## src/rtl/aes_pkg.sv

```systemverilog
// Shared constants, types and helpers for the iterative AES-128 engine.
package aes_pkg;

    localparam int unsigned BLK_W     = 128;
    localparam int unsigned NR_AES128 = 10;
    localparam int unsigned RND_W     = 4;

    typedef logic [BLK_W-1:0] blk_t;

    localparam logic [1:0] S_IDLE  = 2'd0;
    localparam logic [1:0] S_ROUND = 2'd1;
    localparam logic [1:0] S_DONE  = 2'd2;

    // Key-schedule round constant; index 0 is never used by the sequencer.
    function automatic logic [7:0] rcon(input logic [RND_W-1:0] rnd);
        case (rnd)
            4'd1:    return 8'h01;
            4'd2:    return 8'h02;
            4'd3:    return 8'h04;
            4'd4:    return 8'h08;
            4'd5:    return 8'h10;
            4'd6:    return 8'h20;
            4'd7:    return 8'h40;
            4'd8:    return 8'h80;
            4'd9:    return 8'h1b;
            4'd10:   return 8'h36;
            default: return 8'h00;
        endcase
    endfunction

endpackage

```

## src/rtl/aes_iter_ctrl_if.sv

```systemverilog
// Block-level plaintext/key input and ciphertext output handshakes.
interface aes_iter_ctrl_if;
    import aes_pkg::*;

    logic in_valid;
    logic in_ready;
    blk_t in_data;
    blk_t in_key;
    logic out_valid;
    logic out_ready;
    blk_t out_data;

    modport master (
        output in_valid, in_data, in_key, out_ready,
        input  in_ready, out_valid, out_data
    );

    modport slave (
        input  in_valid, in_data, in_key, out_ready,
        output in_ready, out_valid, out_data
    );

endinterface

```

## src/rtl/aes_key_step.sv

```systemverilog
// One AES-128 key-expansion step: derives the next round key from the current one.
module aes_key_step
    import aes_pkg::*;
(
    input  blk_t       key_i,
    input  logic [7:0] rcon_i,
    output blk_t       key_o
);
    logic [31:0] w0, w1, w2, w3;
    logic [31:0] rot_w, sub_w;
    logic [31:0] n0, n1, n2, n3;

    assign {w0, w1, w2, w3} = key_i;
    assign rot_w = {w3[23:0], w3[31:24]};

    for (genvar i = 0; i < 4; i++) begin : g_sbox
        aes_sbox u_sbox (
            .byte_i (rot_w[8*i +: 8]),
            .byte_o (sub_w[8*i +: 8])
        );
    end

    assign n0    = w0 ^ sub_w ^ {rcon_i, 24'h000000};
    assign n1    = w1 ^ n0;
    assign n2    = w2 ^ n1;
    assign n3    = w3 ^ n2;
    assign key_o = {n0, n1, n2, n3};

endmodule

```

## src/rtl/aes_sbox.sv

```systemverilog
// AES forward S-box as a constant lookup table.
module aes_sbox (
    input  logic [7:0] byte_i,
    output logic [7:0] byte_o
);
    localparam logic [2047:0] SBOX_TBL = {
        128'h637c777bf26b6fc53001672bfed7ab76,
        128'hca82c97dfa5947f0add4a2af9ca472c0,
        128'hb7fd9326363ff7cc34a5e5f171d83115,
        128'h04c723c31896059a071280e2eb27b275,
        128'h09832c1a1b6e5aa0523bd6b329e32f84,
        128'h53d100ed20fcb15b6acbbe394a4c58cf,
        128'hd0efaafb434d338545f9027f503c9fa8,
        128'h51a3408f929d38f5bcb6da2110fff3d2,
        128'hcd0c13ec5f974417c4a77e3d645d1973,
        128'h60814fdc222a908846eeb814de5e0bdb,
        128'he0323a0a4906245cc2d3ac629195e479,
        128'he7c8376d8dd54ea96c56f4ea657aae08,
        128'hba78252e1ca6b4c6e8dd741f4bbd8b8a,
        128'h703eb5664803f60e613557b986c11d9e,
        128'he1f8981169d98e949b1e87e9ce5528df,
        128'h8ca1890dbfe6426841992d0fb054bb16
    };

    // Entry k sits at bit offset 8*(255-k), which is 8 * ~k.
    assign byte_o = SBOX_TBL[{~byte_i, 3'b000} +: 8];

endmodule

```

## src/rtl/aes_iter_ctrl.sv

```systemverilog
// Iterative AES-128 sequencer: FSM, round counter, state/key registers and handshakes.
// The round function itself lives in an external single-round datapath.
module aes_iter_ctrl
    import aes_pkg::*;
#(
    parameter int unsigned NR = NR_AES128
) (
    input  logic           clk,
    input  logic           rst,
    aes_iter_ctrl_if.slave bus,
    output blk_t           rnd_state_o,
    output blk_t           rnd_key_o,
    output logic           rnd_last_o,
    input  blk_t           rnd_state_i,
    output logic           busy
);
    if (NR != NR_AES128) begin : g_nr_check
        $error("aes_iter_ctrl supports only NR = 10 (AES-128)");
    end

    localparam logic [RND_W-1:0] RND_LAST = RND_W'(NR);

    logic [1:0]       state_q, state_d;
    logic [RND_W-1:0] round_q, round_d;
    blk_t             data_q, data_d;
    blk_t             key_q, key_d;
    blk_t             next_key;
    logic [7:0]       rcon_cur;
    logic             in_ready_q, out_valid_q, busy_q;
    logic             in_round;

    assign rcon_cur = rcon(round_q);

    aes_key_step u_key_step (
        .key_i  (key_q),
        .rcon_i (rcon_cur),
        .key_o  (next_key)
    );

    // Next-state logic for FSM, counter and the state/key registers.
    always_comb begin
        state_d = state_q;
        round_d = round_q;
        data_d  = data_q;
        key_d   = key_q;
        case (state_q)
            S_IDLE: begin
                if (bus.in_valid && in_ready_q) begin
                    data_d  = bus.in_data ^ bus.in_key;
                    key_d   = bus.in_key;
                    round_d = RND_W'(1);
                    state_d = S_ROUND;
                end
            end
            S_ROUND: begin
                data_d = rnd_state_i;
                key_d  = next_key;
                if (round_q == RND_LAST) begin
                    state_d = S_DONE;
                end else begin
                    round_d = round_q + RND_W'(1);
                end
            end
            S_DONE: begin
                if (out_valid_q && bus.out_ready) begin
                    state_d = S_IDLE;
                    round_d = '0;
                end
            end
            default: begin
                state_d = S_IDLE;
                round_d = '0;
            end
        endcase
    end

    // Handshake flags are registered from the next state so they line up with it.
    always_ff @(posedge clk or posedge rst) begin
        if (rst) begin
            state_q     <= S_IDLE;
            round_q     <= '0;
            data_q      <= '0;
            key_q       <= '0;
            in_ready_q  <= 1'b1;
            out_valid_q <= 1'b0;
            busy_q      <= 1'b0;
        end else begin
            state_q     <= state_d;
            round_q     <= round_d;
            data_q      <= data_d;
            key_q       <= key_d;
            in_ready_q  <= (state_d == S_IDLE);
            out_valid_q <= (state_d == S_DONE);
            busy_q      <= (state_d == S_ROUND) || (state_d == S_DONE);
        end
    end

    assign in_round = (state_q == S_ROUND);

    assign bus.in_ready  = in_ready_q;
    assign bus.out_valid = out_valid_q;
    assign bus.out_data  = data_q;
    assign busy          = busy_q;

    assign rnd_state_o = in_round ? data_q : '0;
    assign rnd_key_o   = in_round ? next_key : '0;
    assign rnd_last_o  = in_round && (round_q == RND_LAST);

endmodule

```

## src/flat_wrapper.sv

```systemverilog
// flat-port wrapper written by rule: the top's interface ports become plain ports
module aes_iter_ctrl_flat import aes_pkg::*;
#(
    parameter int unsigned NR = NR_AES128
)
  (clk, rst, rnd_state_o, rnd_key_o, rnd_last_o, rnd_state_i, busy, bus_in_valid, bus_in_data, bus_in_key, bus_out_ready, bus_in_ready, bus_out_valid, bus_out_data);
  aes_iter_ctrl_if bus_i ();
  input  logic clk;
  input  logic rst;
  output blk_t rnd_state_o;
  output blk_t rnd_key_o;
  output logic rnd_last_o;
  input  blk_t rnd_state_i;
  output logic busy;
  input wire logic [$bits(bus_i.in_valid)-1:0] bus_in_valid;
  input wire logic [$bits(bus_i.in_data)-1:0] bus_in_data;
  input wire logic [$bits(bus_i.in_key)-1:0] bus_in_key;
  input wire logic [$bits(bus_i.out_ready)-1:0] bus_out_ready;
  output wire logic [$bits(bus_i.in_ready)-1:0] bus_in_ready;
  output wire logic [$bits(bus_i.out_valid)-1:0] bus_out_valid;
  output wire logic [$bits(bus_i.out_data)-1:0] bus_out_data;
  assign bus_i.in_valid = bus_in_valid;
  assign bus_i.in_data = bus_in_data;
  assign bus_i.in_key = bus_in_key;
  assign bus_i.out_ready = bus_out_ready;
  assign bus_in_ready = bus_i.in_ready;
  assign bus_out_valid = bus_i.out_valid;
  assign bus_out_data = bus_i.out_data;
  aes_iter_ctrl #(.NR(NR)) u_core (.clk(clk), .rst(rst), .bus(bus_i), .rnd_state_o(rnd_state_o), .rnd_key_o(rnd_key_o), .rnd_last_o(rnd_last_o), .rnd_state_i(rnd_state_i), .busy(busy));
endmodule
```

## config.mk

```make
export PLATFORM = ihp-sg13g2
export DESIGN_NAME = aes_iter_ctrl_flat
export DESIGN_NICKNAME = d
export VERILOG_FILES = /design/src/rtl/aes_pkg.sv /design/src/rtl/aes_iter_ctrl_if.sv /design/src/rtl/aes_key_step.sv /design/src/rtl/aes_sbox.sv /design/src/rtl/aes_iter_ctrl.sv /design/src/flat_wrapper.sv
export SDC_FILE = /design/constraint.sdc
export NUM_CORES = 2
export LEC_CHECK = 0
export ABC_CLOCK_PERIOD_IN_PS = 7390
export BUFFER_PORTS_ARGS = -buffer_cell sg13g2_buf_2
export CORE_MARGIN = 25
export CORE_UTILIZATION = 58
export CTS_CLUSTER_DIAMETER = 50
export CTS_CLUSTER_SIZE = 6
export DETAILED_ROUTE_END_ITERATION = 6
export PLACE_DENSITY = 0.94
export REMOVE_ABC_BUFFERS = 1
export SETUP_SLACK_MARGIN = 0.5
export SYNTH_ARGS = -nofsm -noshare
export SYNTH_HDL_FRONTEND = slang
export SYNTH_SLANG_ARGS = --single-unit
```

## constraint.sdc

```tcl
create_clock -name clk -period 7.39 [get_ports clk]
set_input_delay 1.478 -clock clk [delete_from_list [all_inputs] [get_ports clk]]
set_output_delay 1.478 -clock clk [all_outputs]
set_load 0.1 [all_outputs]
```

==> impl_metrics.ini <==
[cts]
clock-root-buffer = buf_16
clk_pin_slew_ps = 20
postCtsSetupBuffers = 0
clock_latency_ps = 290
cts_buffer_depth = 3
postCtsResizedCells = 0
cts.hold.buffers_added = 0
cts_made_buffers = 60
cts_tree = built
cts_sinks = 264
htree_levels = 3

[drt]
wl_metal2_mm = 77.6
routed_wl_mm = 192
drtPass1Iterations = 5
dr_wl_metal4_mm = 28.3
num_vias = 40367
route.metal3.wl_mm = 82.5
antenna_left = 0
routedWlPerCell_um = 36.0
drt_iter0_markers = 5499
vias_per_cell = 7.59
post-route-drc-count = 0

[logic_synthesis]
ys_seq_elements = 264
ys_seq_area_share_pct = 22.8
synth_cells = 4445
yosysMostFrequentCell = o21ai_1
synth_top_area_share_pct = 22.8
synth_area_um2 = 56800
synth_top_area_cell = dfrbpq_1
ys.warnings.count = 1
synthDistinctLibCells = 40
synth_common_cells = 477 x o21ai_1, 403 x nand2_1, 356 x a21oi_1, 331 x a22oi_1, 294 x nor2_1
syn_area_per_cell_um2 = 12.8
ys.flop_type = dfrbpq_1
synth_area_leaders = dfrbpq_1 23%, o21ai_1 7.6%, xnor2_1 7.2%

[critical_path]
setup.worst_path.end = rnd_key_o[24]
required_ps = 5910
timing.rr.start = u_core.key_q[16]
rrSetupSlack_ps = 3960
worstPathMaxFanout = 8
rr_endpoint = u_core.key_q[24]
startpoint_type = flop
arrival_ps = 3710
critPathKind = flop to output port
r2r_cells = 17
critPathCaptureType = output port
worstSetupStartpoint = u_core.key_q[16]

[status]
status = finished, final reports clean

[grt]
grt_pass1_wl_mm = 281
grt_pass1_vias = 36785
overflow = 0
grtUsageTotal_pct = 18.0
grt_antenna_before_repair = 0
grt_max_degree = 9

[sta]
max_freq_mhz = 193
hold_viol = 0
drv_slew = 0
fanout_violations = 0
relSlewSlack_pct = 75.1
whs_ps = 287
grt_setup_unrepaired = no
period_minus_slack_ps = 5190
skew_ps = 10.0
fin_crit_sh_pct = 70.2
tightest_slew_ps = 624
setup_viol = 0

[place]
placed_cell_area_um2 = 60400
dp_cells = 5234
numPortBuffers = 775
routabilityCongestion = 0.706
hpwl_mm = 153

[die]
ios = 776
placementRows = 82
core_um2 = 96700
start_util_pct = 58.7
taps = 0
fp.dieH_um = 363
die_w_um = 363
die-area_um2 = 132000

[final_layout]
fin_nets = 5684
drive_gt1_share_pct = 17.2
fin_area_um2 = 63500
n_antenna_cell = 0
fin_util_pct = 65.7
layoutNonFillerInstCount = 5318
area.growth.synth_to_final_pct = 11.9
fill_cells = 4743

[flow_run]
cap_violations = 0

[hold_path]
hold_path_class = flop to flop
-- metal layers --
metal	part of all wire [%]	vias up	global-route usage [%]
Metal5	1.7	-	0.462
Metal4	15	390	2.98
Metal3	43	4272	28.0
Metal2	40	18271	42.2
Metal1	-	17434	-
-- state kept, by name (all words and copies together), names as in the netlist --
| signal | flops |
|---|---|
| u_core.bus.out_data | 128 |
| u_core.key_q | 128 |
| u_core.round_q | 4 |
| u_core.bus.in_ready | 1 |
| u_core.bus.out_valid | 1 |
| u_core.busy | 1 |
| u_core.state_q | 1 |
-- kinds of logic after synthesis --
logic type | synth area share (%)
xor gates and xnor gates | 8.41
buffers and inverters | 15.2
AOI/OAI and AO/OA | 28.5
and+or+nand+nor | 23.8
muxes | 1.35
DFF | 22.8
-- worst max-delay path: stages (launching register included) --
cell	delay, ps
dfrbpq_1	200
buf_1	200
buf_1	200
buf_1	170
buf_1	180
buf_1	190
buf_1	160
buf_1	170
nor2b_1	270
a22oi_1	190
a22oi_1	120
nand2b_1	100
a22oi_1	70
a221oi_1	160
xnor2_1	230
xnor2_1	290
xnor2_1	180
nor2_1	110
buf_2	240
-- metrics by stage --
stage / TNS [ps] / worst slack (ps)
5_1_grt: 0 / 2000
2_1_floorplan: -527690 / -3370
6_report: 0 / 2200
3_3_place_gp: 0 / 2860
3_5_place_dp: 0 / 2680
4_1_cts: 0 / 2300
-- cells in the final DEF, fill, tap and decap left out --
master / instances
nand2b_1: 128
xnor2_1: 283
nand3b_1: 51
a221oi_1: 168
nor3_2: 1
nor4_2: 1
nor2_2: 16
nand2b_2: 2
nor3_1: 70
nor2b_1: 91
or4_1: 5
inv_1: 64
mux4_1: 3
buf_8: 3
nand4_1: 29
o21ai_1: 477
inv_2: 13
inv_4: 12
xor2_1: 46
dfrbpq_1: 264
nor4_1: 30
a22oi_1: 331
or2_1: 47
nor2b_2: 16
a21o_1: 201
nand2_2: 8
and4_1: 4
mux2_1: 36
buf_16: 65
or3_1: 13
nor2_1: 294
and2_1: 211
nand2_1: 403
nand3_1: 128
buf_1: 654
a21oi_2: 2
buf_2: 776
and3_1: 16
a21oi_1: 356
-- final cells by class --
cell class                      instances  area, um^2  share of cell area (%)
Sequential cell                       264       12900                    20.4
Timing Repair Buffer                 1430       11800                    18.5
Inverter                               73         455                   0.717
Multi-Input combinational cell       3467       35200                    55.4
Clock inverter                         16         118                   0.186
Clock buffer                           68        3020                    4.75
-- how the worst min path moves through the flow --
| stage | slack (ps) | depth (start not counted) | startpoint | to |
|---|---|---|---|---|
| floorplan | 260 | 2 | u_core.key_q[64] | u_core.key_q[64] |
| finish | 290 | 2 | u_core.key_q[64] | u_core.key_q[64] |
| global route | 310 | 2 | u_core.key_q[64] | u_core.key_q[64] |
| global placement | 270 | 2 | u_core.key_q[94] | u_core.key_q[94] |
| detailed placement | 280 | 2 | u_core.key_q[64] | u_core.key_q[64] |
| CTS | 280 | 2 | u_core.key_q[64] | u_core.key_q[64] |
Power is not shown: default switching activity piles up to over one toggle a cycle in this logic, so the estimate is an artifact.
